Note: the PDK is modified. The flow below ran on ASAP7 with modified .lib files, in which the cells' delays, pin capacitances and power were randomly rescaled. The results are therefore not those of the original ASAP7. The other PDK files (.lef, .gds, wire RC) are unchanged.

==> config.mk <==
export PLATFORM = asap7
export DESIGN_NAME = logic_op_arbiter
export DESIGN_NICKNAME = d
export VERILOG_FILES = /design/src/rtl/logic_op_arbiter.sv
export SDC_FILE = /design/constraint.sdc
export NUM_CORES = 1
export LEC_CHECK = 0
export ABC_AREA = 1
export BUFFER_PORTS_ARGS = -buffer_cell BUFx4_ASAP7_75t_R
export CORE_MARGIN = 0.5
export CORE_UTILIZATION = 25
export CORNER = WC
export DETAILED_ROUTE_END_ITERATION = 7
export GPL_TIMING_DRIVEN = 1
export PLACE_DENSITY_LB_ADDON = 0.1
export SKIP_LAST_GASP = 1
export SLEW_MARGIN = 10
export SYNTH_ARGS = -nofsm -noshare
export SYNTH_HDL_FRONTEND = slang
export SYNTH_SLANG_ARGS = --single-unit
export WC_NLDM_LIB_FILES = /design/modified/asap7sc7p5t_AO_RVT_SS_nldm_211120.lib /design/modified/asap7sc7p5t_INVBUF_RVT_SS_nldm_220122.lib /design/modified/asap7sc7p5t_OA_RVT_SS_nldm_211120.lib /design/modified/asap7sc7p5t_SIMPLE_RVT_SS_nldm_211120.lib /design/modified/asap7sc7p5t_SEQ_RVT_SS_nldm_220123.lib
==> constraint.sdc <==
# times in ps, capacitances in fF
create_clock -name clk -period 510 [get_ports clk]
set_input_delay 0 -clock clk [delete_from_list [all_inputs] [get_ports clk]]
set_output_delay 0 -clock clk [all_outputs]
set_load 5 [all_outputs]
==> src/rtl/logic_op_arbiter.sv <==
// Purpose: two requesters share one bitwise AND/OR/XOR/XNOR unit under round-robin arbitration.
// Latency: the result is valid two cycles after the accept cycle; best-case round trip is 3 cycles.
// Backpressure: the result is held in DONE until res_ready; both request readies stay low outside IDLE.
module logic_op_arbiter #(
  parameter int DW = 8
) (
  input  logic          clk,
  input  logic          rst_n,

  input  logic          req0_valid,
  input  logic [1:0]    req0_sel,
  input  logic [DW-1:0] req0_a,
  input  logic [DW-1:0] req0_b,
  output logic          req0_ready,

  input  logic          req1_valid,
  input  logic [1:0]    req1_sel,
  input  logic [DW-1:0] req1_a,
  input  logic [DW-1:0] req1_b,
  output logic          req1_ready,

  output logic          res_valid,
  output logic [DW-1:0] res_data,
  output logic          res_id,
  input  logic          res_ready,

  output logic          busy,
  output logic [15:0]   op_cnt
);

  typedef enum logic [1:0] {
    IDLE = 2'd0,
    EXEC = 2'd1,
    DONE = 2'd2
  } state_t;

  state_t        state;
  logic          rr_ptr;     // preferred requester when both are valid
  logic [1:0]    op_sel;     // latched operation
  logic [DW-1:0] op_a;
  logic [DW-1:0] op_b;
  logic          op_id;      // owner of the latched operation

  logic          grant;      // requester that would be accepted in IDLE
  logic          accept;
  logic          in_idle;
  logic [1:0]    acc_sel;
  logic [DW-1:0] acc_a;
  logic [DW-1:0] acc_b;
  logic [DW-1:0] op_result;

  assign in_idle = (state == IDLE);

  // Pick a requester: a lone valid requester always wins, a tie goes to rr_ptr.
  always_comb begin
    grant = 1'b0;
    if (req0_valid && req1_valid) begin
      grant = rr_ptr;
    end else if (req1_valid) begin
      grant = 1'b1;
    end
  end

  // Ready is only offered in IDLE, and only to the granted requester.
  assign req0_ready = in_idle && req0_valid && !grant;
  assign req1_ready = in_idle && req1_valid &&  grant;
  assign accept     = req0_ready || req1_ready;

  // Mux the granted requester's operands so the FSM latches a single source.
  always_comb begin
    acc_sel = req0_sel;
    acc_a   = req0_a;
    acc_b   = req0_b;
    if (grant) begin
      acc_sel = req1_sel;
      acc_a   = req1_a;
      acc_b   = req1_b;
    end
  end

  // Shared logic unit evaluated on the latched operands.
  always_comb begin
    case (op_sel)
      2'b00:   op_result = op_a & op_b;
      2'b01:   op_result = op_a | op_b;
      2'b10:   op_result = op_a ^ op_b;
      2'b11:   op_result = ~(op_a ^ op_b);
      default: op_result = op_a & op_b;
    endcase
  end

  // Controller: accept in IDLE, compute in EXEC, hold the result in DONE until taken.
  always_ff @(posedge clk or negedge rst_n) begin
    if (!rst_n) begin
      state     <= IDLE;
      rr_ptr    <= 1'b0;
      op_sel    <= 2'b00;
      op_a      <= '0;
      op_b      <= '0;
      op_id     <= 1'b0;
      res_valid <= 1'b0;
      res_data  <= '0;
      res_id    <= 1'b0;
      busy      <= 1'b0;
      op_cnt    <= 16'd0;
    end else begin
      case (state)
        IDLE: begin
          if (accept) begin
            op_sel <= acc_sel;
            op_a   <= acc_a;
            op_b   <= acc_b;
            op_id  <= grant;
            busy   <= 1'b1;
            state  <= EXEC;
          end
        end
        EXEC: begin
          res_data  <= op_result;
          res_id    <= op_id;
          res_valid <= 1'b1;
          state     <= DONE;
        end
        DONE: begin
          if (res_ready) begin
            res_valid <= 1'b0;
            busy      <= 1'b0;
            rr_ptr    <= ~res_id;
            op_cnt    <= op_cnt + 16'd1;
            state     <= IDLE;
          end
        end
        default: begin
          res_valid <= 1'b0;
          busy      <= 1'b0;
          state     <= IDLE;
        end
      endcase
    end
  end

endmodule

==> asap7_excerpts/config.mk <==
# Excerpt of asap7/config.mk
# A value set with ?= is a default, which the design's own settings replace.
export DONT_USE_CELLS          = *x1p*_ASAP7* *xp*_ASAP7*
export DONT_USE_CELLS          += SDF* ICG*
export PLACE_DENSITY ?= 0.60
export MIN_ROUTING_LAYER       ?= M2
export MIN_CLK_ROUTING_LAYER   ?= M4
export MAX_ROUTING_LAYER       ?= M7
==> asap7_excerpts/tech.lef <==
# Excerpt of asap7/lef/asap7_tech_1x_201209.lef
LAYER M1
  TYPE ROUTING ;
  DIRECTION VERTICAL ;
  PITCH 0.036 ;
  WIDTH 0.018 ;
END M1
LAYER M2
  TYPE ROUTING ;
  DIRECTION HORIZONTAL ;
  WIDTH 0.018 ;
  PITCH 0.045 0.036 ;
END M2
LAYER M3
  TYPE ROUTING ;
  DIRECTION VERTICAL ;
  PITCH 0.036 ;
  WIDTH 0.018 ;
END M3
LAYER M4
  TYPE ROUTING ;
  DIRECTION HORIZONTAL ;
  PITCH 0.048 ;
  WIDTH 0.024 ;
END M4
LAYER M5
  TYPE ROUTING ;
  DIRECTION VERTICAL ;
  PITCH 0.048 ;
  WIDTH 0.024 ;
END M5
LAYER M6
  TYPE ROUTING ;
  DIRECTION HORIZONTAL ;
  PITCH 0.064 ;
  WIDTH 0.032 ;
END M6
LAYER M7
  TYPE ROUTING ;
  DIRECTION VERTICAL ;
  PITCH 0.064 ;
  WIDTH 0.032 ;
  TYPE ROUTING ;
  DIRECTION VERTICAL ;
END M7
# Excerpt of asap7/lef/asap7sc7p5t_28_R_1x_220121a.lef
SITE asap7sc7p5t
  CLASS CORE ;
  SIZE 0.054 BY 0.270 ;
END asap7sc7p5t
==> asap7_excerpts/setRC.tcl <==
# Excerpt of asap7/setRC.tcl
# Resistance in kohm and capacitance in fF, per um of wire. Final timing uses extracted values instead.
set_layer_rc -layer M2 -resistance 4.62311E-02 -capacitance 1.84542E-01
set_layer_rc -layer M3 -resistance 3.63251E-02 -capacitance 1.53955E-01
set_layer_rc -layer M4 -resistance 2.03083E-02 -capacitance 1.89434E-01
set_layer_rc -layer M5 -resistance 1.93005E-02 -capacitance 1.71593E-01
set_layer_rc -layer M6 -resistance 1.18619E-02 -capacitance 1.76146E-01
set_layer_rc -layer M7 -resistance 1.25311E-02 -capacitance 1.47030E-01
set_wire_rc -signal -resistance 3.23151E-02 -capacitance 1.73323E-01
set_wire_rc -clock -resistance 5.13971E-02 -capacitance 1.44549E-01
==> asap7_excerpts/modified/cells.lib <==
/* Modified .lib (not the original ASAP7 values) */
/* An excerpt, not the whole library; the values are the modified ones that the flow read. Cells:
   for some kinds of gate, the type with the most total area after synthesis of the first run. It
   also covers part of the worst setup path after synthesis of the first run. Delay tables are given
   for some arcs of that path, cut to the rows and columns near its slews and loads. Of an arc's
   conditions, only those that set its delay on the path are kept. The other tables are samples, cut
   to their first index points. Units and nominal conditions, the same in each file, are given once.
   Other cells, attributes and tables are omitted. */
/* /design/modified/asap7sc7p5t_AO_RVT_SS_nldm_211120.lib (modified) */
library (asap7sc7p5t_AO_RVT_SS_nldm_211120) {
  delay_model : table_lookup;
  capacitive_load_unit (1,ff);
  leakage_power_unit : "1pW";
  time_unit : "1ps";
  voltage_unit : "1V";
  nom_voltage : 0.63;
  lu_table_template (delay_template_7x7_x1) {
    variable_1 : input_net_transition;
    variable_2 : total_output_net_capacitance;
  }
  cell (AO21x1_ASAP7_75t_R) {
    area : 0.08748;
    leakage_power () {
      value : 606.317;
    }
    pin (Y) {
      direction : output;
      function : "(A1 * A2) + (B)";
      max_capacitance : 46.08;
      timing () {
        related_pin : "A1";
        timing_sense : positive_unate;
        timing_type : combinational;
        cell_rise (delay_template_7x7_x1) {
          index_1 ("5, 10");
          index_2 ("0.72, 1.44, 2.88");
          values ( \
            "42.1923, 51.1705, 67.7119", \
            "44.3514, 53.335, 69.874" \
          );
        }
      }
    }
    pin (A1) {
      direction : input;
      capacitance : 0.391025;
      rise_capacitance : 0.391025;
      fall_capacitance : 0.385366;
    }
    pin (A2) {
      direction : input;
      capacitance : 0.401472;
      rise_capacitance : 0.401291;
      fall_capacitance : 0.401472;
    }
    pin (B) {
      direction : input;
      capacitance : 0.402147;
      rise_capacitance : 0.399259;
      fall_capacitance : 0.402147;
    }
  }
}
/* /design/modified/asap7sc7p5t_INVBUF_RVT_SS_nldm_220122.lib (modified) */
library (asap7sc7p5t_INVBUF_RVT_SS_nldm_211120) {
  lu_table_template (delay_template_7x7_x1) {
    variable_1 : input_net_transition;
    variable_2 : total_output_net_capacitance;
  }
  cell (BUFx12f_ASAP7_75t_R) {
    area : 0.26244;
    leakage_power () {
      value : 6902.39;
    }
    pin (Y) {
      direction : output;
      function : "A";
      max_capacitance : 368.64;
    }
    pin (A) {
      direction : input;
      capacitance : 1.89294;
      rise_capacitance : 1.89294;
      fall_capacitance : 1.89209;
    }
  }
  cell (BUFx3_ASAP7_75t_R) {
    area : 0.08748;
    pin (Y) {
      direction : output;
      function : "A";
      max_capacitance : 92.16;
      timing () {
        related_pin : "A";
        timing_sense : positive_unate;
        timing_type : combinational;
        cell_rise (delay_template_7x7_x1) {
          index_1 ("5, 10, 20, 40");
          index_2 ("2.88, 5.76, 11.52");
          values ( \
            "47.2204, 59.666, 83.1896", \
            "50.4873, 62.9569, 86.4915", \
            "57.4314, 69.8837, 93.4101", \
            "69.9836, 82.38, 105.89" \
          );
        }
      }
    }
    pin (A) {
      direction : input;
      capacitance : 0.511305;
      rise_capacitance : 0.511261;
      fall_capacitance : 0.511305;
    }
  }
  cell (INVx1_ASAP7_75t_R) {
    area : 0.04374;
    leakage_power () {
      value : 431.366;
    }
    pin (Y) {
      direction : output;
      function : "!A";
      max_capacitance : 46.08;
      timing () {
        related_pin : "A";
        timing_sense : negative_unate;
        timing_type : combinational;
        cell_rise (delay_template_7x7_x1) {
          index_1 ("40, 80, 160");
          index_2 ("0.72, 1.44, 2.88");
          values ( \
            "27.2264, 36.2154, 49.8228", \
            "36.0854, 48.602, 67.3974", \
            "47.2638, 64.6124, 90.8747" \
          );
        }
      }
    }
    pin (A) {
      direction : input;
      capacitance : 0.486163;
      rise_capacitance : 0.486163;
      fall_capacitance : 0.485614;
    }
  }
}
/* /design/modified/asap7sc7p5t_OA_RVT_SS_nldm_211120.lib (modified) */
library (asap7sc7p5t_OA_RVT_SS_nldm_211120) {
  lu_table_template (delay_template_7x7_x1) {
    variable_1 : input_net_transition;
    variable_2 : total_output_net_capacitance;
  }
  cell (OAI22x1_ASAP7_75t_R) {
    area : 0.1458;
    leakage_power () {
      value : 915.469;
    }
    pin (Y) {
      direction : output;
      function : "(!A1 * !A2) + (!B1 * !B2)";
      max_capacitance : 46.08;
      timing () {
        related_pin : "A1";
        timing_sense : negative_unate;
        timing_type : combinational;
        cell_rise (delay_template_7x7_x1) {
          index_1 ("5, 10, 20");
          index_2 ("0.72, 1.44, 2.88");
          values ( \
            "24.5914, 32.2015, 47.1066", \
            "26.4969, 34.1898, 49.2056", \
            "30.2553, 37.9105, 53.0806" \
          );
        }
      }
    }
    pin (A1) {
      direction : input;
      capacitance : 0.966646;
      rise_capacitance : 0.958928;
      fall_capacitance : 0.966646;
    }
    pin (A2) {
      direction : input;
      capacitance : 1.10229;
      rise_capacitance : 1.10229;
      fall_capacitance : 1.10032;
    }
    pin (B1) {
      direction : input;
      capacitance : 0.882171;
      rise_capacitance : 0.882171;
      fall_capacitance : 0.879713;
    }
    pin (B2) {
      direction : input;
      capacitance : 1.0177;
      rise_capacitance : 1.0177;
      fall_capacitance : 1.00688;
    }
  }
}
/* /design/modified/asap7sc7p5t_SIMPLE_RVT_SS_nldm_211120.lib (modified) */
library (asap7sc7p5t_SIMPLE_RVT_SS_nldm_211120) {
  lu_table_template (delay_template_7x7_x1) {
    variable_1 : input_net_transition;
    variable_2 : total_output_net_capacitance;
  }
  power_lut_template (power_template_7x7_x1) {
    variable_1 : input_transition_time;
    variable_2 : total_output_net_capacitance;
  }
  cell (AND2x2_ASAP7_75t_R) {
    area : 0.08748;
    leakage_power () {
      value : 835.63;
    }
    pin (Y) {
      direction : output;
      function : "(A * B)";
      max_capacitance : 92.16;
      timing () {
        related_pin : "A";
        timing_sense : positive_unate;
        timing_type : combinational;
        cell_rise (delay_template_7x7_x1) {
          index_1 ("5, 10");
          index_2 ("1.44, 2.88, 5.76");
          values ( \
            "38.8143, 46.597, 60.3047", \
            "40.7702, 48.5491, 62.2664" \
          );
        }
      }
    }
    pin (A) {
      direction : input;
      capacitance : 0.313247;
      rise_capacitance : 0.313247;
      fall_capacitance : 0.306008;
    }
    pin (B) {
      direction : input;
      capacitance : 0.343272;
      rise_capacitance : 0.342922;
      fall_capacitance : 0.343272;
    }
  }
  cell (NAND2x1_ASAP7_75t_R) {
    area : 0.08748;
    leakage_power () {
      value : 632.338;
    }
    pin (Y) {
      direction : output;
      function : "(!A) + (!B)";
      max_capacitance : 46.08;
      timing () {
        related_pin : "B";
        timing_sense : negative_unate;
        timing_type : combinational;
        cell_rise (delay_template_7x7_x1) {
          index_1 ("40, 80");
          index_2 ("1.44, 2.88, 5.76");
          values ( \
            "57.306, 76.4839, 112.765", \
            "76.6588, 102.62, 141.929" \
          );
        }
      }
    }
    pin (A) {
      direction : input;
      capacitance : 0.776915;
      rise_capacitance : 0.776915;
      fall_capacitance : 0.749633;
    }
    pin (B) {
      direction : input;
      capacitance : 0.776533;
      rise_capacitance : 0.776456;
      fall_capacitance : 0.776533;
    }
  }
  cell (NOR2x1_ASAP7_75t_R) {
    area : 0.08748;
    leakage_power () {
      value : 730.366;
    }
    pin (Y) {
      direction : output;
      function : "(!A * !B)";
      max_capacitance : 46.08;
      timing () {
        related_pin : "B";
        timing_sense : negative_unate;
        timing_type : combinational;
        cell_fall (delay_template_7x7_x1) {
          index_1 ("80, 160");
          index_2 ("0.72, 1.44, 2.88");
          values ( \
            "41.004, 51.7744, 68.171", \
            "56.5049, 71.1959, 94.3017" \
          );
        }
      }
      internal_power () {
        related_pin : "B";
        rise_power (power_template_7x7_x1) {
          index_1 ("5, 10");
          index_2 ("0.72, 1.44, 2.88");
          values ( \
            "0.155785, 0.158052, 0.159297", \
            "0.151608, 0.154328, 0.156603" \
          );
        }
      }
    }
    pin (A) {
      direction : input;
      capacitance : 0.629937;
      rise_capacitance : 0.611772;
      fall_capacitance : 0.629937;
    }
    pin (B) {
      direction : input;
      capacitance : 0.640288;
      rise_capacitance : 0.640288;
      fall_capacitance : 0.639134;
    }
  }
  cell (OR3x1_ASAP7_75t_R) {
    area : 0.08748;
    leakage_power () {
      value : 420.609;
    }
    pin (Y) {
      direction : output;
      function : "(A) + (B) + (C)";
      max_capacitance : 46.08;
      timing () {
        related_pin : "A";
        timing_sense : positive_unate;
        timing_type : combinational;
        cell_rise (delay_template_7x7_x1) {
          index_1 ("40, 80");
          index_2 ("0.72, 1.44");
          values ( \
            "31.0546, 36.1649", \
            "38.5934, 43.7976" \
          );
        }
      }
    }
    pin (A) {
      direction : input;
      capacitance : 0.488769;
      rise_capacitance : 0.488769;
      fall_capacitance : 0.488111;
    }
    pin (B) {
      direction : input;
      capacitance : 0.454704;
      rise_capacitance : 0.448835;
      fall_capacitance : 0.454704;
    }
    pin (C) {
      direction : input;
      capacitance : 0.455167;
      rise_capacitance : 0.447216;
      fall_capacitance : 0.455167;
    }
  }
  cell (TIEHIx1_ASAP7_75t_R) {
    area : 0.04374;
    leakage_power () {
      value : 0.677112;
    }
    pin (H) {
      direction : output;
      function : "1";
    }
  }
  cell (XOR2x2_ASAP7_75t_R) {
    area : 0.16038;
    leakage_power () {
      value : 1119.12;
    }
    pin (Y) {
      direction : output;
      function : "(A * !B) + (!A * B)";
      max_capacitance : 92.16;
      timing () {
        related_pin : "A";
        timing_sense : negative_unate;
        timing_type : combinational;
        when : "B";
        cell_rise (delay_template_7x7_x1) {
          index_1 ("20, 40, 80, 160");
          index_2 ("1.44, 2.88");
          values ( \
            "65.6402, 73.133", \
            "73.3118, 80.7951", \
            "84.4887, 91.9666", \
            "100.081, 107.57" \
          );
        }
      }
      internal_power () {
        related_pin : "B";
        when : "!A";
        rise_power (power_template_7x7_x1) {
          index_1 ("5, 10");
          index_2 ("1.44, 2.88, 5.76");
          values ( \
            "0.194106, 0.200043, 0.206715", \
            "0.192914, 0.198612, 0.205339" \
          );
        }
      }
    }
    pin (A) {
      direction : input;
      capacitance : 0.838782;
      rise_capacitance : 0.775672;
      fall_capacitance : 0.838782;
    }
    pin (B) {
      direction : input;
      capacitance : 0.892144;
      rise_capacitance : 0.892144;
      fall_capacitance : 0.88422;
    }
  }
}
/* /design/modified/asap7sc7p5t_SEQ_RVT_SS_nldm_220123.lib (modified) */
library (asap7sc7p5t_SEQ_RVT_SS_nldm_220123) {
  lu_table_template (delay_template_7x7) {
    variable_1 : input_net_transition;
    variable_2 : total_output_net_capacitance;
  }
  power_lut_template (passive_power_template_7x1) {
    variable_1 : input_transition_time;
  }
  cell (DFFASRHQNx1_ASAP7_75t_R) {
    area : 0.37908;
    leakage_power () {
      value : 2042.24;
    }
    pin (QN) {
      direction : output;
      function : "IQN";
      max_capacitance : 46.08;
      timing () {
        related_pin : "CLK";
        timing_sense : non_unate;
        timing_type : rising_edge;
        cell_fall (delay_template_7x7) {
          index_1 ("5, 10, 20");
          index_2 ("1.44, 2.88, 5.76");
          values ( \
            "104.05, 120.517, 144.355", \
            "106.2, 122.67, 146.492", \
            "110.466, 126.942, 150.774" \
          );
        }
      }
    }
    pin (CLK) {
      direction : input;
      capacitance : 0.355865;
      rise_capacitance : 0.355865;
      fall_capacitance : 0.355385;
      internal_power () {
        when : "(!D * !RESETN * !SETN * !QN)";
        rise_power (passive_power_template_7x1) {
          index_1 ("5, 10");
          values ( \
            "0.186796, 0.185412" \
          );
        }
      }
    }
    pin (D) {
      direction : input;
      capacitance : 0.432805;
      rise_capacitance : 0.432805;
      fall_capacitance : 0.427788;
    }
    pin (RESETN) {
      direction : input;
      capacitance : 0.5773;
      rise_capacitance : 0.5773;
      fall_capacitance : 0.574874;
    }
    pin (SETN) {
      direction : input;
      capacitance : 0.841656;
      rise_capacitance : 0.841656;
      fall_capacitance : 0.841238;
    }
    ff (IQN,IQNN) {
      clear : "!SETN";
      clocked_on : "CLK";
      next_state : "!D";
      preset : "!RESETN";
    }
  }
}
# results with the modified .lib
After elaboration in Yosys (flattened, before gate mapping)
Index checks and enable logic that the tools add are counted.
- reduce and logical (&&, ||, !) cells: 14
- bitwise operators: 7
- add/sub/neg operators: 1
- muxes and demuxes: 13
- equality and inequality tests: 7
- operator list (kind ; count):
    $pmux W8 S4 ; 1
    $add A16 B1 Y16 const B ; 1
    $mux W8 ; 2
    $and A8 B8 Y8 ; 1
    $not A8 Y8 ; 1
    $or A8 B8 Y8 ; 1
    $reduce_and A2 Y1 ; 4
    $xor A8 B8 Y8 ; 1
    $eq A2 B2 Y1 const B ; 3
    $mux W2 ; 3
    $pmux W1 S3 ; 2
    $pmux W2 S3 ; 1
    $logic_and A1 B1 Y1 ; 5
    $eq A2 B1 Y1 const B ; 2
    $logic_not A2 Y1 ; 2
    $mux W1 ; 4
    $ne A2 B2 Y1 const B ; 2
    $not A1 Y1 ; 3
    $reduce_and A3 Y1 ; 1
    $logic_not A1 Y1 ; 1
    $logic_or A1 B1 Y1 ; 1
- input port bits: 41
- bits in registers: 49
- word-level logic and storage cells: 53

Longest topological paths before layout
Gate-level depths: netlist of the first run.
- depth after elaboration: 7
- mapped depth: 9
- gate-level depth less buffers: 7

Least setup slack after synthesis of the first run
Ideal clock, no wire load.
- path kind: reg-to-reg
- start: register state[0]
- end: register op_cnt[14]
- slack: -32.7 ps
- required time: 468.1 ps
- stages on the path, launching flop included: 8
- library setup time: 41.9 ps
- arrival: 500.8 ps
- period minus slack after synthesis: 542.7 ps
- buffers on the path: 1
- cell sequence: DFFASRHQNx1 INVx1 OR3x1 BUFx3 NOR2x2 NAND2x1 NOR2x1 XOR2x2
- longest elaborated chain between the ends: 2
- RTL lines (element ; RTL line ; RTL):
    from (decl) ; 37 ; state_t state;
    from (signal assigned) ; 95 ; state <= IDLE;
    from (signal assigned) ; 115 ; state <= EXEC;
    from (signal assigned) ; 122 ; state <= DONE;
    $eq A2 B2 Y1 ; 107 ; case (state)
    $reduce_and A2 Y1 (no line) ; n/a ;
    to (signal assigned) ; 129 ; op_cnt <= op_cnt + 16'd1;
    to (decl) ; 28 ; output logic [15:0] op_cnt
Every way passes these cells.
A chain may end at the register's enable or synchronous reset.

Worst setup path after layout of the first run
- start: register rr_ptr
- end: output req1_ready
- longest elaborated chain between the ends: 2
- RTL lines (element ; RTL line ; RTL):
    from (decl) ; 38 ; logic rr_ptr;
    from (signal assigned) ; 128 ; rr_ptr <= ~res_id;
    $mux W1 ; 57 ; if (req0_valid && req1_valid) begin
    $logic_and A1 B1 Y1 ; 66 ; assign req1_ready = in_idle && req1_valid && grant;
    to (decl) ; 20 ; output logic req1_ready,
Every way passes these cells.

Use of the excerpt's cells after synthesis of the first run
- cells by type (library cell ; count ; area (sq um)):
    DFFASRHQNx1 ; 49 ; 18.575
    NOR2x1 ; 57 ; 4.986
    XOR2x2 ; 26 ; 4.170
    INVx1 ; 72 ; 3.149
    AO21x1 ; 32 ; 2.799
    OAI22x1 ; 8 ; 1.166
    AND2x2 ; 13 ; 1.137
    BUFx12f ; 3 ; 0.787
    NAND2x1 ; 5 ; 0.437
    OR3x1 ; 5 ; 0.437
    BUFx3 ; 4 ; 0.350
    TIEHIx1 ; 1 ; 0.044
    types not in the excerpt (15) ; 63 ; 6.984
    all cells ; 338 ; 45.023

Cell delays on the worst setup path before layout of the first run
Ideal clock, no wire load.
- path kind: reg-to-reg
- clock arrival at the launching flip-flop: 0.0 ps
- arc by arc (library cell ; arc ; transitions ; slew at the input (ps) ; load (fF) ; arc delay (ps) ; arrival at the output (ps)):
    DFFASRHQNx1 ; CLK->QN ; rise->fall ; 0.0 ; 3.94 ; 127.1 ; 127.1
    INVx1 ; A->Y ; fall->rise ; 81.2 ; 1.42 ; 48.5 ; 175.6
    OR3x1 ; A->Y ; rise->rise ; 58.3 ; 0.51 ; 33.0 ; 208.6
    BUFx3 ; A->Y ; rise->rise ; 15.5 ; 5.62 ; 66.1 ; 274.8
    NOR2x2 ; B->Y ; rise->fall ; 60.9 ; 2.77 ; 44.7 ; 319.4
    NAND2x1 ; B->Y ; fall->rise ; 50.1 ; 1.94 ; 69.4 ; 388.9
    NOR2x1 ; B->Y ; rise->fall ; 81.9 ; 0.84 ; 43.2 ; 432.0
    XOR2x2 ; A->Y ; fall->rise ; 42.4 ; 0.43 ; 68.7 ; 500.8
- arrival: 500.8 ps
- required time: 468.1 ps
- slack: -32.7 ps

# results with the modified .lib
==> flow_summary.json, run 1 <==
{
  "status": "finished with violations",
  "violations": "setup timing",
  "powerDensity_mw_per_mm2": 8980,
  "mostFrequentLayoutCells": "BUFx4, INVx1, BUFx2",
  "fin_area_um2": 67.9,
  "clk_pin_slew_ps": 71,
  "seq_area_frac_synth_pct": 41.3,
  "htreeDepth": 2,
  "avgSynthCellArea_um2": 0.133,
  "fp.dieH_um": 14.4,
  "leakage_uw": 0.398,
  "multi_input_area_um2": 22.5,
  "fin_nets": 598,
  "reg2reg_depth": 7,
  "critical_path_class": "reg -> out",
  "utilization_pct": 38.5,
  "diodes": 0,
  "slowest_stage": "DFFASRHQNx1",
  "ys_seq_elements": 49,
  "r2r_end": "op_cnt[14]$_DFFE_PN0P_",
  "post-route-drc-count": 0,
  "slowest_delay_ps": 116,
  "dp.cells": 559,
  "synth_area_leaders": "DFFASRHQNx1, NOR2x1, XOR2x2",
  "rows": 49,
  "ioPinCount": 70,
  "critPathMaxFanout": 3,
  "firstDrtPassIters": 3,
  "finalNonFillerCells": 656,
  "max_freq_ghz": 1.77,
  "die-area_um2": 208,
  "async_reset_ff_share_pct": 100,
  "required_ps": 510,
  "drive_above_1_share_pct": 47.0,
  "grt_usage_pct": 5.93,
  "place_ws_ps": -47.6,
  "ir_drop_mv": 1.78,
  "worst_pin_slew_ps": 135,
  "cts_tree": "built",
  "regArea_um2": 18.6,
  "hold_path_class": "in -> reg",
  "placed_cell_area_um2": 57.3,
  "clockBufferDepth": 2,
  "finalWirelength_um": 954,
  "skew_ps": 10.3,
  "rsz0062_at_grt": "true",
  "drt-wirelength-per-cell_um": 1.45,
  "hold_depth": 5,
  "hold_end": "op_b[7]$_DFFE_PN0P_",
  "drv_slew": 0,
  "grt_pass1_vias": 3305,
  "worstHoldStart": "req1_b[7]",
  "critPathTopFamily": "buffers and inverters",
  "worstSetupStartpointType": "register",
  "clk_latency_ps": 167,
  "tns_ps": -878,
  "final_common_cell": "BUFx4",
  "cts.sinks": 49,
  "vias_per_cell": 5.02,
  "initial_core_util_pct": 25.5,
  "portBuffers": 69,
  "setup_viol": 31,
  "path_buf_inv": 3,
  "setup_slack_ps": -53.7,
  "synth_cells": 338,
  "hpwl_um": 642,
  "crit_path_end_kind": "output port",
  "grt_first_pass_wirelength_mm": 1.57,
  "area_growth_pct": 50.9,
  "rrSetupSlack_ps": -42,
  "cts_buffers": 5,
  "synth_top_area_cell": "DFFASRHQNx1",
  "fillCellCount": 860,
  "core_um2": 176,
  "die_w_um": 14.4,
  "startpoint": "rr_ptr$_DFFE_PN0P_",
  "synth_top_area_share_pct": 41.3,
  "yosys_warnings": 1,
  "final_antenna_net_count": 0,
  "drv_cap": 0,
  "ctsRootBufferMaster": "BUFx4",
  "grt-ovfl-total": 0,
  "syn_area_um2": 45.0,
  "ys.flop_type": "DFFASRHQNx1",
  "grt_max_degree": 31,
  "regToRegStartpoint": "state[1]$_DFFE_PN0P_",
  "gp_congestion": 0.531,
  "vias": 3296,
  "ys_types": 27,
  "min_period_ps": 564,
  "finalHoldViolations": 0,
  "drt_iter0_markers": 39,
  "crit_chain": "INVx2 -> OAI21x1 -> NOR2x2 -> BUFx6f -> BUFx12f",
  "maxSlewHeadroom_pct": 57.8,
  "arrival_ps": 564,
  "min_period_over_period_pct": 111
}
## stage by stage
| step | power (µW) | hold slack, ps |
|---|---|---|
| global route | 642 | 0.251 |
| global placement | 522 | 70.4 |
| CTS | 601 | 0.0198 |
| finish | 610 | 7.40 |
| detailed placement | 524 | 71.0 |
| floorplan | 457 | -32.8 |
## what timing repair did
item,CTS,global route
hold buffers,66,4
hold endpoints to repair,54,2
pin swaps,14,9
setup endpoints to repair,23,35
setup buffers,4,9
cloned,5,1
## worst max path at each step
stage	to	cells after the start	slack, ps
floorplan	op_sel[1]$_DFFE_PN0P_	8	-22
global route	req1_ready	5	-90
CTS	req0_ready	5	-65
detailed placement	op_b[5]$_DFFE_PN0P_	6	-48
global placement	op_a[4]$_DFFE_PN0P_	6	-37
finish	req1_ready	5	-54
## layout make-up
| class | count | share of cell area, % |
|---|---|---|
| multi-input cells | 197 | 33.1 |
| flip-flops and latches | 49 | 27.3 |
| repair buffers | 179 | 25.7 |
| inverters | 75 | 5.07 |
| well taps | 98 | 4.21 |
| tie cells | 49 | 3.16 |
| clock buffers | 6 | 1.01 |
| clock inverters | 2 | 0.236 |
| repair inverters | 1 | 0.129 |
## Yosys cell counts, drive strengths merged (3+ instances only)
library cell,n
AO21,32
NOR2,62
AND3,3
OAI21,9
DFFASRHQN,49
BUF,17
AOI21,22
NOR3,3
XOR2,26
INV,75
OR3,5
OR4,3
AND2,13
NAND2,6
OAI22,8
## report_power, final
| part | internal (µW) | total, µW | switching, µW |
|---|---|---|---|
| logic | 235 | 416 | 181 |
| registers | 125 | 146 | 21.2 |
| clock network | 21.6 | 47.8 | 26.1 |
## state kept, by name (all words and copies together), names as in the netlist
signal	count
op_sel	2
op_b	8
busy	1
op_a	8
res_data	8
res_valid	1
rr_ptr	1
res_id	1
op_id	1
op_cnt	16
state	2
## per-layer routing
metal  routed length (µm)  vias up  global-route usage, %
M1                      -     1410                      -
M3                    473       99                   11.6
M2                    408     1758                   13.8
M5                     27        0                   1.72
M4                     44       29                   1.76
M7                      0        -                      0
M6                      0        0                      0
## kinds of logic (layout without fill, tap and decap cells)
| family | count (synthesis) | after routing | share of synthesized area (%) |
|---|---|---|---|
| DFF | 49 | 49 | 41.3 |
| and+or+nand+nor | 97 | 98 | 20.2 |
| AOI/OAI and AO/OA | 73 | 73 | 17.3 |
| buffers and inverters | 92 | 263 | 11.9 |
| other | 1 | 49 | 0.0972 |
| xor gates and xnor gates | 26 | 26 | 9.26 |
## worst reg2reg max path, stage delays in order (launching register included)
cell         delay, ps
DFFASRHQNx1        145
BUFx3               86
BUFx6f              56
OR3x2               73
NOR2x2              46
NAND2x2             46
NOR2x1              32
XOR2x2              46
Note: power is estimated with default switching activity, not from simulation.
==> run 2: changes to the inputs <==
--- a/config.mk
+++ b/config.mk
@@ -6,11 +6,11 @@
 export NUM_CORES = 1
 export LEC_CHECK = 0
 export ABC_AREA = 1
-export BUFFER_PORTS_ARGS = -buffer_cell BUFx4_ASAP7_75t_R
 export CORE_MARGIN = 0.5
 export CORE_UTILIZATION = 25
 export CORNER = WC
 export DETAILED_ROUTE_END_ITERATION = 7
+export DONT_BUFFER_PORTS = 1
 export GPL_TIMING_DRIVEN = 1
 export PLACE_DENSITY_LB_ADDON = 0.1
 export SKIP_LAST_GASP = 1
# results with the modified .lib
==> run 2 against run 1 <==
Effect of this change: cell count is 3.5% lower; the flow still finishes with violations (setup timing); die area stayed put; non-clock buffer count is 22 lower; sequential cell count stayed put; critical endpoint is now op_sel[0]$_DFFE_PN0P_; routed wire length is 6.3% higher; critical path type is now reg -> reg; via count is 2.2% higher; count of clock-buffer cells in the layout is 1 higher; total power is 8.0% lower; first-iteration DRC count is 13% higher; sequential power hardly changed; clock skew is 1.5 ps lower; global-route usage is 0.19 points higher.
==> flow_summary.json, run 2 (same netlist as run 1, synthesis figures left out) <==
{
  "finalHoldViolations": 0,
  "top_register": "op_cnt",
  "required_ps": 635,
  "clk_pin_slew_ps": 65,
  "firstDrtPassIters": 3,
  "critical_path_class": "reg -> reg",
  "finalWirelength_mm": 1.01,
  "die_w_um": 14.4,
  "placed_cell_area_um2": 50.6,
  "grt_max_degree": 50,
  "rsz0062_at_grt": "true",
  "rrSetupSlack_ps": -32,
  "drv_slew": 0,
  "hold_end": "op_b[3]$_DFFE_PN0P_",
  "m2_length_um": 421,
  "final_antenna_net_count": 0,
  "htreeDepth": 2,
  "hold_path_class": "in -> reg",
  "fillCellCount": 845,
  "skew_ps": 8.81,
  "grt_pass1_vias": 3291,
  "diodes": 0,
  "drt-wirelength-per-cell_um": 1.60,
  "hpwl_um": 631,
  "ctsRootBufferMaster": "BUFx4",
  "worst_pin_slew_ps": 192,
  "min_period_over_period_pct": 106,
  "die-area_um2": 208,
  "worstSetupStartpointType": "register",
  "area_growth_pct": 38.4,
  "grt-ovfl-total": 0,
  "r2r_end": "op_sel[0]$_DFFE_PN0P_",
  "core_um2": 176,
  "powerDensity_mw_per_mm2": 9010,
  "final_common_cell": "BUFx2",
  "mostFrequentLayoutCells": "BUFx2, INVx1, NOR2x1",
  "grt_first_pass_wirelength_mm": 1.59,
  "clk_latency_ps": 163,
  "initial_core_util_pct": 25.5,
  "max_freq_ghz": 1.84,
  "holdWs_ps": 7.53,
  "reg2reg_depth": 7,
  "status": "finished with violations",
  "ioPinCount": 70,
  "portBuffers": 0,
  "fp.dieH_um": 14.4,
  "utilization_pct": 35.3,
  "violations": "setup timing",
  "drive_above_1_share_pct": 42.1,
  "critPathMaxFanout": 6,
  "vias": 3369,
  "cts_tree": "built",
  "arrival_ps": 668,
  "startpoint": "rr_ptr$_DFFE_PN0P_",
  "fin_area_um2": 62.3,
  "leakage_uw": 0.318,
  "grt_usage_pct": 6.12,
  "regToRegStartpoint": "rr_ptr$_DFFE_PN0P_",
  "drt_iter0_markers": 44,
  "rows": 49,
  "setup_slack_ps": -32.5,
  "maxSlewHeadroom_pct": 40.0,
  "clockBufferDepth": 2,
  "crit_path_end_kind": "register",
  "m3_length_um": 506,
  "min_period_ps": 542,
  "worstHoldStart": "req0_valid",
  "fin_nets": 576,
  "cts.sinks": 49,
  "post-route-drc-count": 0,
  "setup_viol": 20,
  "vias_per_cell": 5.32,
  "wl_m4_um": 56,
  "largest_register_ffs": 16,
  "tns_ps": -467,
  "gp_congestion": 0.525,
  "ir_drop_mv": 1.83,
  "cts_buffers": 5,
  "drv_cap": 0,
  "hold_depth": 6
}
==> run 2: changes by cell type in the layout (fill, tap and decap cells not counted), sizes merged <==
cell	change
BUF	-21
INV	-1
NOR2	-1
==> run 2: routing by layer <==
layer	part of all wire (%)	global-route usage (%)	vias to the layer above
M7	0	0	-
M2	42	13.6	1838
M4	5.5	1.95	31
M6	0	0	0
M3	50	12.7	136
M5	2.9	1.50	0
M1	-	-	1364
==> run 2: how the worst max path moves through the flow <==
stage | to | slack, ps | cells after the start
after floorplan | op_sel[1]$_DFFE_PN0P_ | -22 | 8
after global placement | op_a[4]$_DFFE_PN0P_ | -33 | 6
after detailed placement | op_a[5]$_DFFE_PN0P_ | -43 | 6
after CTS | req0_ready | -40 | 4
after global routing | op_a[5]$_DFFE_PN0P_ | -65 | 7
final | op_sel[0]$_DFFE_PN0P_ | -32 | 7
==> run 2: stage by stage <==
step / total power, µW / worst slack [ps] / instances
after floorplan: 457 / -21.8 / 386
after global placement: 483 / -33.5 / 495
after global routing: 590 / -64.8 / 633
final: 562 / -32.5 / 633
after detailed placement: 485 / -42.7 / 495
after CTS: 560 / -40.4 / 613
==> run 2: power by group <==
group          internal, µW  total (µW)  switching [µW]
logic                   196         368             172
clock network          21.2        45.2            23.9
registers               125         148            23.2
==> run 2: what timing repair did <==
| action | in CTS | in global routing |
|---|---|---|
| pin swaps | 6 | 0 |
| endpoints found under the setup margin | 24 | 30 |
| setup buffers | 5 | 4 |
| hold buffers | 103 | 16 |
| gates cloned | 3 | 0 |
| hold endpoints to repair | 87 | 16 |
==> run 2: cell type report <==
class	count	area, µm²	area share, %
Inverter	75	3.46	5.55
Clock buffer	7	0.758	1.22
Tie cell	49	2.14	3.44
Timing Repair inverter	2	0.175	0.281
Sequential cell	49	18.6	29.8
Timing Repair Buffer	157	12.9	20.7
Multi-Input combinational cell	196	21.4	34.4
Tap cell	98	2.86	4.59
==> run 2: critical path, cell delays in order, from the launching register on <==
cell         delay (ps)
DFFASRHQNx1         114
INVx2                24
OAI21x1              76
BUFx12f              98
BUFx12f              62
NOR2x2               24
AO21x1               68
AOI21x1              35
==> run 3: changes to the inputs <==
--- a/config.mk
+++ b/config.mk
@@ -5,15 +5,14 @@
 export SDC_FILE = /design/constraint.sdc
 export NUM_CORES = 1
 export LEC_CHECK = 0
-export ABC_AREA = 1
 export CORE_MARGIN = 0.5
 export CORE_UTILIZATION = 25
 export CORNER = WC
 export DETAILED_ROUTE_END_ITERATION = 7
 export DONT_BUFFER_PORTS = 1
+export GPL_ROUTABILITY_DRIVEN = 0
 export GPL_TIMING_DRIVEN = 1
 export PLACE_DENSITY_LB_ADDON = 0.1
-export SKIP_LAST_GASP = 1
 export SLEW_MARGIN = 10
 export SYNTH_ARGS = -nofsm -noshare
 export SYNTH_HDL_FRONTEND = slang
# results with the modified .lib
==> run 3 against run 2 <==
Effect of this change: the run now ends clean; routed wire length is 6.0% lower; sequential cell count stayed put; sequential share of layout area is 0.96 points higher; global-route usage is 0.29 points lower; count of clock-buffer cells in the layout stayed put; fmax is 6.7% higher; cell area is 3.1% lower; synthesized cell count is 15% lower; sequential power is 16% higher; via count is 4.0% lower; utilization hardly changed; critical path type unchanged; critical endpoint is now res_data[2]$_DFFE_PN0P_; largest cell class unchanged.
==> flow_summary.json, run 3 <==
{
  "status": "completed",
  "firstDrtPassIters": 2,
  "setup_slack_ps": 1.53,
  "cts.sinks": 49,
  "yosys_warnings": 1,
  "cts_buffers": 5,
  "async_reset_ff_share_pct": 100,
  "skew_ps": 10.2,
  "grt_max_degree": 50,
  "drive_above_1_share_pct": 52.3,
  "synth_top_area_share_pct": 42.3,
  "grt_pass1_vias": 3085,
  "crit_path_end_kind": "register",
  "diodes": 0,
  "max_freq_ghz": 1.97,
  "min_period_ps": 508,
  "mostFrequentLayoutCells": "BUFx2, DFFASRHQNx1, TIEHIx1",
  "grt-ovfl-total": 0,
  "cts_tree": "built",
  "synth_cells": 286,
  "placed_cell_area_um2": 48.9,
  "die-area_um2": 203,
  "worst_pin_slew_ps": 194,
  "ys_types": 29,
  "slowest_delay_ps": 152,
  "critical_path_class": "reg -> reg",
  "post-route-drc-count": 0,
  "wl_m4_um": 44,
  "drv_cap": 0,
  "slowest_stage": "DFFASRHQNx1",
  "hold_path_class": "in -> reg",
  "largest_register_ffs": 16,
  "vias_per_cell": 5.67,
  "synth_common_cells": "DFFASRHQNx1, AND2x2, INVx1",
  "drt_iter0_markers": 86,
  "utilization_pct": 35.3,
  "m3_length_um": 465,
  "ys_seq_elements": 49,
  "setup_viol": 0,
  "clk_pin_slew_ps": 72,
  "fillCellCount": 809,
  "hpwl_um": 627,
  "syn_area_um2": 44.0,
  "rows": 48,
  "fp.dieH_um": 14.3,
  "portBuffers": 0,
  "drt-wirelength-per-cell_um": 1.67,
  "rsz0062_at_grt": "true",
  "maxSlewHeadroom_pct": 39.4,
  "ir_drop_mv": 1.79,
  "ys.flop_type": "DFFASRHQNx1",
  "core_um2": 171,
  "finalWirelength_um": 953,
  "critPathMaxFanout": 6,
  "htreeDepth": 2,
  "fin_area_um2": 60.4,
  "clockBufferDepth": 2,
  "clk_latency_ps": 166,
  "final_common_cell": "BUFx2",
  "synth_area_leaders": "DFFASRHQNx1, OA31x2, AND2x2",
  "fin_nets": 514,
  "finalHoldViolations": 0,
  "ctsRootBufferMaster": "BUFx4",
  "area_growth_pct": 37.3,
  "yosysMostFrequentCell": "DFFASRHQNx1",
  "required_ps": 637,
  "leakage_uw": 0.277,
  "min_period_over_period_pct": 99.7,
  "place_ws_ps": -1.10,
  "crit_chain": "BUFx6f -> XOR2x2 -> OA211x2 -> OR4x1 -> OAI21x1",
  "powerDensity_mw_per_mm2": 9430,
  "final_antenna_net_count": 0,
  "ioPinCount": 70,
  "worstSetupStartpointType": "register",
  "drv_slew": 0,
  "seq_area_frac_synth_pct": 42.3,
  "top_register": "op_cnt",
  "total_power_uw": 569,
  "tns_ps": 0,
  "vias": 3233,
  "avgSynthCellArea_um2": 0.154,
  "die_w_um": 14.3,
  "grt_first_pass_wirelength_mm": 1.52,
  "synth_top_area_cell": "DFFASRHQNx1",
  "arrival_ps": 636,
  "initial_core_util_pct": 25.7,
  "grt_usage_pct": 5.83,
  "m2_length_um": 411
}
## run 3: cell count changes after synthesis, sizes merged, moves of 18 or more
| cell | change |
|---|---|
| NOR2 | -60 |
| INV | -40 |
| AND2 | +28 |
| AO21 | -25 |
| OA31 | +18 |
| XOR2 | -18 |
## run 3: critical path, delay by kind of cell (launching register included)
| family | cells | cell delay [ps] |
|---|---|---|
| AOI/OAI and AO/OA | 2 | 101 |
| xor gates and xnor gates | 1 | 56 |
| buffers and inverters | 1 | 92 |
| DFF | 1 | 152 |
| and+or+nand+nor | 1 | 72 |
## run 3: metrics by stage
| step | instances | hold slack, ps |
|---|---|---|
| 5_1_grt | 570 | 13.4 |
| 4_1_cts | 549 | -68.6 |
| 6_report | 570 | 27.0 |
| 3_3_place_gp | 431 | -31.5 |
| 3_5_place_dp | 431 | -31.5 |
| 2_1_floorplan | 334 | -32.8 |
## run 3: where the power goes
part / internal (µW) / switching (µW) / total (µW)
clock network: 22.1 / 25.1 / 47.2
registers: 130 / 41.8 / 172
logic: 203 / 147 / 350
## run 3: layout make-up
cell class	instances	area [µm²]	share of cell area, %
multi-input combinational	186	22.5	37.2
sequential	49	18.6	30.8
timing repair buffer	147	12.0	19.9
tap	96	2.80	4.64
tie	49	2.14	3.55
inverter	35	1.55	2.56
clock buffer	7	0.758	1.26
clock inverter	1	0.0729	0.121
## run 3: cell families after synthesis
logic type | share of synthesized area [%]
AND/OR/NAND/NOR | 19.9
AO/OA/AOI/OAI | 21.7
buffers and inverters | 7.43
flip-flops | 42.3
XOR/XNOR | 8.29
adder cells (fa/ha/maj) | 0.299
other | 0.0995
## run 3: final timing paths
path                                         start                 endpoint  slack, ps  cells past startpoint
hold / removal                           res_ready    op_cnt[3]$_DFFE_PN0P_         27                      5
hold reg to reg            res_data[3]$_DFFE_PN0P_  res_data[3]$_DFFE_PN0P_        101                      1
min in group asynchronous                    rst_n   op_cnt[13]$_DFFE_PN0P_         41                      5
setup reg to reg             op_sel[0]$_DFFE_PN0P_  res_data[2]$_DFFE_PN0P_          2                      5
max in group asynchronous                    rst_n      op_a[1]$_DFFE_PN0P_        395                      5
setup / recovery             op_sel[0]$_DFFE_PN0P_  res_data[2]$_DFFE_PN0P_          2                      5
## run 3: per-layer routing
layer | global-route usage [%] | share of wire, % | vias up
M2 | 14.1 | 43 | 1787
M5 | 1.67 | 3.3 | 0
M3 | 11.1 | 49 | 125
M1 | - | - | 1281
M4 | 1.57 | 4.6 | 40
M6 | 0 | 0 | 0
M7 | 0 | 0 | -
## run 3: repair_timing
| action | CTS | global route |
|---|---|---|
| hold buffers | 102 | 21 |
| hold endpoints to repair | 88 | 15 |
| pin swaps | 2 | 1 |
| setup buffers | 7 | 1 |
| gates cloned | 1 | 1 |
| endpoints found under the setup margin | 12 | 30 |
